`src/rtl/game_pkg.sv`:
```
// Shared minesweeper types: coordinates, board map, placer states and cell helpers.
package game_pkg;

  localparam int unsigned GRID_DIM = 8;
  localparam int unsigned COORD_W  = 3;
  localparam int unsigned CELL_W   = 6;

  typedef logic [COORD_W-1:0] coord_t;
  typedef logic [63:0]        board_t;

  typedef enum logic [1:0] {
    IDLE = 2'd0,
    FILL = 2'd1,
    DONE = 2'd2
  } placer_state_t;

  // Flat board index of a cell: row*8 + col.
  function automatic logic [CELL_W-1:0] cell_idx(input coord_t row, input coord_t col);
    return {row, col};
  endfunction

  function automatic logic in_grid(input int v);
    return (v >= 0) && (v < int'(GRID_DIM));
  endfunction

endpackage

```
`src/rtl/neighbor_counter.sv`:
```
// Combinational count of bombs in the in-grid 8-neighbourhood of one cell.
module neighbor_counter
  import game_pkg::*;
(
  input  board_t      board,
  input  coord_t      row,
  input  coord_t      col,
  output logic [3:0]  count
);

  always_comb begin
    count = '0;
    for (int dr = -1; dr <= 1; dr++) begin
      for (int dc = -1; dc <= 1; dc++) begin
        if ((dr != 0 || dc != 0) && in_grid(int'(row) + dr) && in_grid(int'(col) + dc))
          count = count + 4'(board[cell_idx(COORD_W'(int'(row) + dr), COORD_W'(int'(col) + dc))]);
      end
    end
  end

endmodule

```
`src/rtl/bomb_placer.sv`:
```
// Places N_BOMBS distinct bombs from a coordinate stream, skipping duplicates and the safe cell.
module bomb_placer
  import game_pkg::*;
#(
  parameter int unsigned N_BOMBS = 10
) (
  input  logic              clk,
  input  logic              reset,
  input  logic              start,
  input  coord_t            safe_row,
  input  coord_t            safe_col,
  input  logic              coord_valid,
  input  coord_t            coord_row,
  input  coord_t            coord_col,
  output logic              coord_ready,
  output board_t            board,
  output logic [CELL_W-1:0] bomb_count,
  output logic [7:0]        reject_count,
  output logic              busy,
  output logic              done,
  input  coord_t            query_row,
  input  coord_t            query_col,
  output logic              query_bomb,
  output logic [3:0]        query_adj
);

  localparam logic [CELL_W-1:0] LAST_COUNT = CELL_W'(N_BOMBS);

  placer_state_t     state;
  logic [CELL_W-1:0] safe_idx;
  logic [CELL_W-1:0] idx;
  logic [CELL_W-1:0] next_count;

  assign idx        = cell_idx(coord_row, coord_col);
  assign next_count = bomb_count + CELL_W'(1);

  // Fill FSM; coord_ready/busy/done are registered alongside the state.
  always_ff @(posedge clk or negedge reset) begin
    if (!reset) begin
      state        <= IDLE;
      safe_idx     <= '0;
      board        <= '0;
      bomb_count   <= '0;
      reject_count <= '0;
      coord_ready  <= 1'b0;
      busy         <= 1'b0;
      done         <= 1'b0;
    end else begin
      case (state)
        IDLE, DONE: begin
          if (start) begin
            state        <= FILL;
            safe_idx     <= cell_idx(safe_row, safe_col);
            board        <= '0;
            bomb_count   <= '0;
            reject_count <= '0;
            coord_ready  <= 1'b1;
            busy         <= 1'b1;
            done         <= 1'b0;
          end
        end
        FILL: begin
          if (coord_valid) begin
            if (board[idx] || (idx == safe_idx)) begin
              if (reject_count != 8'hFF) reject_count <= reject_count + 8'd1;
            end else begin
              board[idx] <= 1'b1;
              bomb_count <= next_count;
              if (next_count == LAST_COUNT) begin
                state       <= DONE;
                coord_ready <= 1'b0;
                busy        <= 1'b0;
                done        <= 1'b1;
              end
            end
          end
        end
        default: begin
          state       <= IDLE;
          coord_ready <= 1'b0;
          busy        <= 1'b0;
          done        <= 1'b0;
        end
      endcase
    end
  end

  assign query_bomb = board[cell_idx(query_row, query_col)];

  neighbor_counter u_adj (
    .board (board),
    .row   (query_row),
    .col   (query_col),
    .count (query_adj)
  );

endmodule

```
`config.mk`:
```
export PLATFORM = asap7
export DESIGN_NAME = bomb_placer
export DESIGN_NICKNAME = d
export VERILOG_FILES = /design/src/rtl/game_pkg.sv /design/src/rtl/neighbor_counter.sv /design/src/rtl/bomb_placer.sv
export SDC_FILE = /design/constraint.sdc
export NUM_CORES = 1
export LEC_CHECK = 0
export ABC_AREA = 1
export BUFFER_PORTS_ARGS = -buffer_cell BUFx2_ASAP7_75t_R
export CAP_MARGIN = 20
export CORE_MARGIN = 1
export CORE_UTILIZATION = 35
export CORNER = TC
export CTS_BUF_LIST = BUFx16f_ASAP7_75t_R
export DETAILED_ROUTE_END_ITERATION = 16
export HOLD_SLACK_MARGIN = 12.0
export PLACE_DENSITY = 0.52
export SYNTH_ARGS = -nofsm -noshare
export SYNTH_HDL_FRONTEND = slang
export SYNTH_SLANG_ARGS = --single-unit
```
`constraint.sdc`:
```
# times in ps, capacitances in fF
create_clock -name clk -period 840 [get_ports clk]
set_clock_uncertainty 5 [all_clocks]
set_input_delay 168 -clock clk [delete_from_list [all_inputs] [get_ports clk]]
set_output_delay 168 -clock clk [all_outputs]
set_load 2 [all_outputs]
```
==> metrics.md, run 1 <==
| Metric | Value |
|---|---|
| Pwr Density | 3060 nW/µm² |
| Core ar. | 369 µm² |
| Post-synthesis compound-gate area fraction | 31.3% |
| Pin count of the biggest net entering global routing | 65 |
| Worst-Margin Slew | 262 ps |
| F_max | 1180 MHz |
| Seq/Total Area, Yosys | 25.1% |
| Chip height | 21.3 µm |
| Worst Setup Start Kind | primary input |
| Count of final setup violators | 2 |
| Nets@finish | 1433 |
| Routed via count | 10987 |
| First-pass GRT wire length | 5.73 mm |
| Post-Syn Instances | 1132 |
| Period utilization | 101% |
| Bufs on Longest Clock Path | 2 |
| Final Hold Vio Count | 0 |
| Clk root buf | BUFx16f |
| Most frequent cells in the layout | NOR2x1, NAND2x1, INVx1, BUFx3, OAI21x1 |
| Area share of and/or/nand/nor cells after synthesis | 31.1% |
| Leak | 147 nW |
| Number of detailed-route iterations in the first pass | 4 |
| Library cells used by synthesis | 38 |
| Starting Density | 35.2% |
| Syn_area_per_cell | 0.115 µm² |
| Largest area contributor in the netlist | DFFASRHQNx1 |
| Gr ovfl total | 0 |
| Antenna Nets Post-Route | 0 |
| Fin. max-slew vios | 0 |
| Wire length on M4 | 290 µm |
| Drt total wl | 3.82 mm |
| Placed insts | 1528 |
| Peak supply drop | 0.00140 V |
| Largest fanout on the critical path | 7 |
| Vias in the first global route | 9825 |
| Adder-Cell Fraction of Synth Area | 0.617% |
| RSZ-0062 raised after global routing | true |
| Most common cell after layout, fill and taps aside | NOR2x1 |
| Top cells by area, synth | DFFASRHQNx1, NOR2x1, NAND2x1 |
| Via density per instance | 7.06 |
| IO Port Bufs | 107 |
| Synthesized area | 130 µm² |
| H-tree Lvls | 3 |
| # fillers | 2062 |
| Design Power | 0.000483 W |
| # diodes | 0 |
| CP Data Required Time | 667 ps |
| Failing checks | setup timing |
| Final worst slack | -10.8 ps |
| Largest family of logic cells by synthesized area | compound AO/OA/AOI/OAI gates |
| DP Wirelength | 2.97 mm |
| DR iter-0 viols | 239 |
| M3 wire len | 1.82 mm |
| GP Congestion | 0.620 |
| Worst slew margin | 18.0% |
| Synth warnings | 1 |
| Worst min path class | register to register |
| Max_cap viols | 0 |
| Ys async rst share | 100% |
| Top FF cell, synth | DFFASRHQNx1 |
| Worst-Skew Late Latency | 50 ps |
| TritonCTS clock tree | built |
| Clock sinks | 86 |
| Finished Layout Cells | 1556 |
| Die footprint | 452 µm² |
| Drt wl/cell | 2.46 µm |
| # DRC | 0 |
| Period minus WS final | 851 ps |
| Layout cell share with drive strength beyond 1 | 28.3% |
| Arrival time of the worst setup path | 678 ps |
| Critical Path End Type | output port |
| # rows | 71 |
| Status | finished with violations |
| Area Growth Syn to Fin | 21.5% |
| CTS buffer count | 9 |
| Clock transition at path regs | 12 ps |
| Routed length on M2 | 1.64 mm |
| Total GRT Usage | 10.2% |
| Post-Route Utilization | 42.8% |
| Post-synth top area share | 25.1% |
| Post-synthesis xor/xnor area fraction | 2.25% |
| Critical path type | primary input to output port |
| Post-synthesis register bit count | 86 |
| Top Ports | 108 |
| Die Span X | 21.3 µm |
path summary, 6_finish.rpt:
check | start | end | slack [ps] | depth (start not counted)
max in group asynchronous | reset | board[4]$_DFFE_PN0P_ | 560 | 2
min in group asynchronous | reset | board[24]$_DFFE_PN0P_ | 118 | 1
max | query_col[0] | query_adj[2] | -11 | 22
min reg2reg | reject_count[6]$_DFFE_PN0P_ | reject_count[6]$_DFFE_PN0P_ | 69 | 3
min | reject_count[6]$_DFFE_PN0P_ | reject_count[6]$_DFFE_PN0P_ | 69 | 3
max reg2reg | board[22]$_DFFE_PN0P_ | board[28]$_DFFE_PN0P_ | 362 | 13
synth_stat cells, types with 4 or more instances:
cell type	n
NOR2x1	225
NAND2x1	155
INVx1	127
OAI21x1	112
DFFASRHQNx1	86
OA21x2	86
AOI21x1	66
AO21x1	57
BUFx2	45
AND3x1	29
AOI22x1	26
BUFx3	16
AND2x2	14
AO22x1	9
OR3x1	9
AND4x1	8
XNOR2x2	8
XOR2x2	8
AOI221x1	5
BUFx6f	5
BUFx4f	4
INVx2	4
OR4x1	4
critical path, cell delays in order:
cell and delay [ps]:
BUFx12f 17, XNOR2x2 45, BUFx12f 23, BUFx4f 19
OAI21x1 9, AOI21x1 13, OAI21x1 19, AOI21x1 16
OAI21x1 20, AOI21x1 16, NAND2x1 17, INVx1 10
OR3x1 28, XNOR2x2 30, FAx1 46, INVx1 21
FAx1 50, INVx1 19, NOR2x1 18, OAI21x1 20
XOR2x1 27, BUFx3 21
state kept, by name (all words and copies together), names as in the netlist:
name / cells
board: 64
safe_idx: 6
reject_count: 8
bomb_count: 6
busy: 1
done: 1
where the power goes:
part / internal, W / switching [W]
sequential: 0.0000969 / 0.0000153
combinational: 0.0000885 / 0.000151
clock: 0.0000765 / 0.0000541
layout make-up:
class / count / area (µm²) / area share (%)
clock buffer: 9 / 2.89 / 1.83
tie: 86 / 3.76 / 2.38
timing repair buffer: 254 / 23.1 / 14.6
sequential: 86 / 32.6 / 20.7
clock inverter: 7 / 0.510 / 0.323
multi-input combinational: 839 / 84.8 / 53.7
inverter: 133 / 5.98 / 3.79
tap: 142 / 4.14 / 2.62
routing by layer:
metal | track usage, % | up-vias | share of wire [%]
M1 | - | 4135 | -
M2 | 26.0 | 6180 | 43
M3 | 19.7 | 585 | 48
M4 | 2.10 | 87 | 7.6
M5 | 1.69 | 0 | 1.7
M6 | 0 | 0 | 0
M7 | 0 | - | 0
what timing repair did:
item,4_1_cts,5_1_grt
hold buffers,0,0
setup endpoints to repair,4,4
cloned,1,0
pin swaps,20,4
setup buffers,8,3
resized for setup,22,2
stage by stage:
stage	instance area (µm²)	TNS (ps)	setup slack (ps)	hold slack, ps
after floorplan	134	-20.8	-16.1	70.8
after global placement	152	-99.1	-34.2	69.6
after detailed placement	152	-114	-37.8	69.8
after CTS	157	-16.2	-10.4	69.8
after global routing	158	-91.7	-32.1	73.8
final	158	-17.5	-10.8	68.7
cells by family after synthesis:
kind of cell / Yosys count
other: 1
XOR/XNOR: 18
flip-flops: 86
AO/OA/AOI/OAI: 362
AND/OR/NAND/NOR: 454
adder cells (fa/ha/maj): 5
buffers and inverters: 206
Note: power is estimated with default switching activity, not from simulation.
==> run 2, diff against run 1 <==
- PLACE_DENSITY: 0.52 -> 0.51
- SYNTH_HIERARCHICAL: not set -> 1
- SYNTH_MINIMUM_KEEP_SIZE: not set -> 0
==> metrics.md, run 2 <==
| Metric | Value |
|---|---|
| RSZ-0062 raised after global routing | false |
| GP Congestion | 0.604 |
| Drt wl/cell | 2.70 µm |
| Clk root buf | BUFx16f |
| First-pass GRT wire length | 7.18 mm |
| Sequential cell area | 32.6 µm² |
| Via density per instance | 7.54 |
| IO Port Bufs | 107 |
| Top Registers | board (64), reject_count (8) |
| Drt total wl | 4.84 mm |
| Pin count of the biggest net entering global routing | 47 |
| Multi-input logic area | 113 µm² |
| Max reg flops | 64 |
| Worst slew margin | 35.3% |
| Worst Setup Start Kind | primary input |
| Setup TNS | 0 ps |
| Worst Hold Path EP | done$_DFFE_PN0P_ |
| Starting Density | 35.6% |
| Ys async rst share | 100% |
| Total GRT Usage | 10.4% |
| R2R Path Start | done$_DFFE_PN0P_ |
| Largest area contributor in the netlist | DFFASRHQNx1 |
| H-tree Lvls | 3 |
| Post-Syn Instances | 1473 |
| Synth top cells by count | OAI21x1, INVx1, NOR2x1 |
| Die footprint | 558 µm² |
| Die Span X | 23.6 µm |
| Core ar. | 460 µm² |
| Hold Path Origin | done$_DFFE_PN0P_ |
| Library cells used by synthesis | 35 |
| Post-synthesis register bit count | 86 |
| Worst-Skew Late Latency | 51 ps |
| Most frequent cells in the layout | OAI21x1, INVx1, NOR2x1, AO21x1, NAND2x1 |
| Peak supply drop | 0.00205 V |
| Leak | 152 nW |
| Nets@finish | 1649 |
| Finished Layout Cells | 1790 |
| Period minus WS final | 817 ps |
| DR iter-0 viols | 150 |
| Clock sinks | 86 |
| Final Hold Vio Count | 0 |
| Count leader, synth | OAI21x1 |
| Area Growth Syn to Fin | 9.90% |
| Arrival time of the worst setup path | 644 ps |
| Number of detailed-route iterations in the first pass | 3 |
| Top Ports | 108 |
| CP Data Required Time | 667 ps |
| Placed insts | 1768 |
| # diodes | 0 |
| CTS buffer count | 9 |
| Count of final setup violators | 0 |
| Gr ovfl total | 0 |
| # fillers | 2485 |
| F_max | 1220 MHz |
| Max_cap viols | 0 |
| Chip height | 23.6 µm |
| Biggest register | board |
| Synthesized area | 164 µm² |
| Bufs on Longest Clock Path | 2 |
| TritonCTS clock tree | built |
| Period utilization | 97.3% |
| Top cells by area, synth | DFFASRHQNx1, OAI21x1, NOR2x1 |
| Vias in the first global route | 11906 |
| Hold path depth | 1 |
| Largest fanout on the critical path | 11 |
| Worst-Margin Slew | 207 ps |
| Most common cell after layout, fill and taps aside | OAI21x1 |
| Routed via count | 13491 |
| Reg-to-reg endpoint | board[39]$_DFFE_PN0P_ |
| Status | finished clean |
| DP Wirelength | 3.77 mm |
| Critical path type | primary input to output port |
| Antenna Nets Post-Route | 0 |
| # DRC | 0 |
| Syn_area_per_cell | 0.111 µm² |
| Worst min path class | register to register |
| Fin. max-slew vios | 0 |
| Synth warnings | 33 |
| Layout cell share with drive strength beyond 1 | 18.4% |
| Critical Path End Type | output port |
| Pwr Density | 3510 nW/µm² |
| Seq/Total Area, Yosys | 19.9% |
| R2R Setup Slk | 359 ps |
| Top FF cell, synth | DFFASRHQNx1 |
| Reg2reg path depth | 7 |
| Clock transition at path regs | 12 ps |
| Post-synth top area share | 19.9% |
| # rows | 79 |
run 2: critical path, stage by stage:
cell     delay [ps]
BUFx4f           23
BUFx4f           26
NAND2x2           9
XOR2x2           47
INVx4            17
AO21x1           27
AO21x1           26
AOI21x1          16
OAI21x1          17
AOI21x1          26
INVx2            16
NAND3x1          25
AOI21x1          24
INVx2            12
AOI21x1          17
XOR2x1           31
XOR2x2           44
NAND2x2          13
XOR2x1           26
BUFx2            23
run 2: cells by family (layout without fill, tap and decap cells):
group	Yosys count	count (layout)	share of synthesized area [%]
simple gates	458	458	25.9
buf+inv	301	375	11.0
xor+xnor	20	20	1.98
flops	86	86	19.9
other cells	1	86	0.0268
compound gates	607	607	41.2
run 2: what timing repair did:
| item | CTS | global route |
|---|---|---|
| hold buffers | 0 | 0 |
| resized for setup | 0 | 14 |
| setup buffers | 0 | 6 |
| setup endpoints to repair | 0 | 3 |
run 2: per-layer routing:
metal / global-route usage (%) / vias up / wire (µm)
M4: 1.82 / 90 / 331
M7: 0 / - / 0
M2: 24.8 / 7659 / 1960
M6: 0 / 0 / 0
M5: 2.03 / 2 / 109
M3: 21.5 / 665 / 2440
M1: - / 5075 / -
run 2: layout make-up:
| type | count | share of cell area (%) |
|---|---|---|
| well taps | 158 | 2.56 |
| flip-flops and latches | 86 | 18.1 |
| tie cells | 86 | 2.09 |
| inverters | 206 | 5.18 |
| clock inverters | 7 | 0.235 |
| repair buffers | 153 | 7.25 |
| clock buffers | 9 | 1.61 |
| multi-input cells | 1085 | 62.9 |
run 2: metrics by stage:
step,setup slack [ps],instance area [µm²],hold slack [ps],power (W),utilization (%)
2_1_floorplan,82.2,167,52.8,0.000452,-
3_3_place_gp,7.49,175,56.7,0.000500,38.1
3_5_place_dp,3.58,175,56.7,0.000501,38.1
4_1_cts,3.11,179,56.6,0.000631,38.8
5_1_grt,2.73,180,58.3,0.000655,39.1
6_report,22.8,180,56.9,0.000630,39.1
run 2: power breakdown:
group          switching, W  internal [W]  total (W)
Sequential        0.0000205      0.000111   0.000131
Combinational      0.000255      0.000115   0.000370
Clock             0.0000535     0.0000757   0.000129
Total              0.000329      0.000301   0.000630
run 2: how the worst max path moves through the flow:
stage,from,endpoint,slack [ps],cells after the start
after floorplan,query_col[0],query_adj[2],82,20
after global placement,query_col[1],query_adj[2],7,20
after detailed placement,query_col[1],query_adj[2],4,20
after CTS,query_col[1],query_adj[2],3,20
after global routing,query_col[1],query_adj[2],3,20
final,query_col[1],query_adj[2],23,20
==> run 3, diff against run 2 <==
- ABC_AREA: 1 -> not set
- PLACE_DENSITY: 0.51 -> 0.52
==> metrics.md, run 3 <==
| Metric | Value |
|---|---|
| Routed via count | 12115 |
| Layout cell share with drive strength beyond 1 | 40.0% |
| Number of detailed-route iterations in the first pass | 4 |
| Placed cell areas | 148 µm² |
| Syn_area_per_cell | 0.122 µm² |
| Critical Path End Type | output port |
| Total GRT Usage | 11.1% |
| # DRC | 0 |
| CTS buffer count | 9 |
| Leak | 116 nW |
| Count leader, synth | INVx1 |
| Nets@finish | 1308 |
| Slowest cell on crit path | OR3x2 |
| Fin. max-slew vios | 0 |
| Setup TNS | 0 ps |
| Crit path from | query_col[2] |
| Pwr Density | 6230 nW/µm² |
| DP Wirelength | 3.33 mm |
| F_max | 1210 MHz |
| Finished Layout Cells | 1433 |
| Post-synthesis register bit count | 86 |
| Bufs on Longest Clock Path | 2 |
| H-tree Lvls | 3 |
| Clk root buf | BUFx16f |
| Post-synth top area share | 24.2% |
| CP Data Required Time | 667 ps |
| Final worst slack | 14.6 ps |
| Top FF cell, synth | DFFASRHQNx1 |
| Synth warnings | 33 |
| Buf/Inv on CP | 3 |
| # fillers | 2029 |
| Die footprint | 468 µm² |
| Drt wl/cell | 3.08 µm |
| Top Ports | 108 |
| Period minus WS final | 825 ps |
| Biggest register | board |
| Pin count of the biggest net entering global routing | 96 |
| Top cells by area, synth | DFFASRHQNx1, OA211x2, NAND2x1 |
| Max reg flops | 64 |
| Most common cell after layout, fill and taps aside | INVx1 |
| Seq/Total Area, Yosys | 24.2% |
| Final Hold Vio Count | 0 |
| # diodes | 0 |
| Via density per instance | 8.45 |
| # rows | 72 |
| R2R Path Start | board[26]$_DFFE_PN0P_ |
| RSZ-0062 raised after global routing | false |
| Chip height | 21.6 µm |
| Critical path type | primary input to output port |
| End of the critical path | query_adj[2] |
| Worst-Skew Late Latency | 53 ps |
| Wire length on M4 | 409 µm |
| Die Span X | 21.6 µm |
| Crit. path cell count | 16 |
| Placed insts | 1410 |
| Reg2reg path depth | 7 |
| Sequential cell area | 32.6 µm² |
| Most frequent cells in the layout | INVx1, OA211x2, BUFx2, NAND2x1 |
| Post-Syn Instances | 1106 |
| Synth top cells by count | INVx1, OA211x2, NAND2x1 |
| CP top delay family | compound AO/OA/AOI/OAI gates |
| TritonCTS clock tree | built |
| Largest fanout on the critical path | 34 |
| Hold Path Origin | reject_count[7]$_DFFE_PN0P_ |
| Arrival time of the worst setup path | 652 ps |
| Core ar. | 380 µm² |
| Vias in the first global route | 10294 |
| Count of final setup violators | 0 |
| Top Registers | board (64), reject_count (8) |
| First-pass GRT wire length | 6.28 mm |
| Period utilization | 98.3% |
| R2R Setup Slk | 404 ps |
| Max_cap viols | 0 |
| Max stage delay on crit path | 53 ps |
| Synthesized area | 135 µm² |
| Routed length on M2 | 1.67 mm |
| Drt total wl | 4.41 mm |
| Worst-Margin Slew | 202 ps |
| Worst slew margin | 36.8% |
| Clock sinks | 86 |
| Area Growth Syn to Fin | 13.2% |
| Status | finished clean |
| M3 wire len | 2.19 mm |
| Peak supply drop | 0.00149 V |
| Multi-input logic area | 88.1 µm² |
| Ys async rst share | 100% |
| Post-route cell area | 153 µm² |
| Hold slack final | 59.4 ps |
| IO Port Bufs | 107 |
| Worst Setup Start Kind | primary input |
| Antenna Nets Post-Route | 0 |
| Reg-to-reg endpoint | board[40]$_DFFE_PN0P_ |
| DR iter-0 viols | 328 |
| Gr ovfl total | 0 |
| Clock transition at path regs | 11 ps |
| Largest area contributor in the netlist | DFFASRHQNx1 |
| Worst-path cell chain | BUFx2 > BUFx6f > OR3x2 > AO21x1 > OA33x2 > AO21x1 > AO221x1 > AND5x1 > AO21x2 > AO21x2 > AND2x2 > XNOR2x1 > XOR2x1 > AND3x2 > XNOR2x1 > BUFx2 |
| Pre-CTS setup slack | 8.79 ps |
| Starting Density | 35.5% |
| Hold Buf Count CTS | 0 |
| GP Congestion | 0.605 |
| Worst min path class | register to register |
| Library cells used by synthesis | 53 |
run 3: power by group:
group / total [W] / internal, W / switching, W
clock network: 0.000127 / 0.0000754 / 0.0000511
registers: 0.000228 / 0.000181 / 0.0000465
logic: 0.000596 / 0.000277 / 0.000319
total: 0.000950 / 0.000534 / 0.000416
run 3: stage by stage:
stage,total power [W],util [%]
after floorplan,0.000668,-
after global placement,0.000821,38.9
after detailed placement,0.000821,38.9
after CTS,0.000949,39.8
after global routing,0.000985,40.2
final,0.000950,40.2
run 3: what timing repair did:
action / in CTS / in global routing
resized for setup: 0 / 14
setup endpoints to repair: 0 / 4
setup buffers: 0 / 7
run 3: kinds of logic after synthesis:
group	after synthesis	share of synthesized area, %
fa+ha+maj	2	0.195
xor+xnor	19	2.30
compound gates	375	34.6
simple gates	394	28.1
other cells	1	0.0325
flops	86	24.2
buf+inv	229	10.5
run 3: cell type report:
class | count | share of cell area, %
tie | 86 | 2.46
clock buffer | 9 | 1.89
clock inverter | 5 | 0.229
timing repair buffer | 164 | 9.23
multi-input combinational | 790 | 57.7
sequential | 86 | 21.4
inverter | 149 | 4.36
tap | 144 | 2.75
run 3: worst min path at each step:
stage / endpoint / slack, ps / cells past startpoint
after floorplan: reject_count[7]$_DFFE_PN0P_ / 55 / 1
after global placement: bomb_count[5]$_DFFE_PN0P_ / 60 / 1
after detailed placement: bomb_count[5]$_DFFE_PN0P_ / 61 / 1
after CTS: bomb_count[5]$_DFFE_PN0P_ / 60 / 1
after global routing: bomb_count[5]$_DFFE_PN0P_ / 62 / 1
final: reject_count[7]$_DFFE_PN0P_ / 59 / 1
run 3: metal layers:
layer  part of all wire (%)  vias to the layer above  GRT usage [%]
M1                        -                     4289              -
M2                       38                     6830           25.8
M3                       50                      876           22.8
M4                      9.3                      116           2.36
M5                      3.3                        2           3.00
M6                        0                        2              0
M7                     0.11                        -          0.122
run 3: worst register-to-register path, stage delays in order, from the launching register on:
cell and delay, ps:
DFFASRHQNx1 60, INVx1 31, OA211x2 44, NOR3x1 18, OA31x2 35, AND4x1 102
AND5x2 85, AO22x2 36
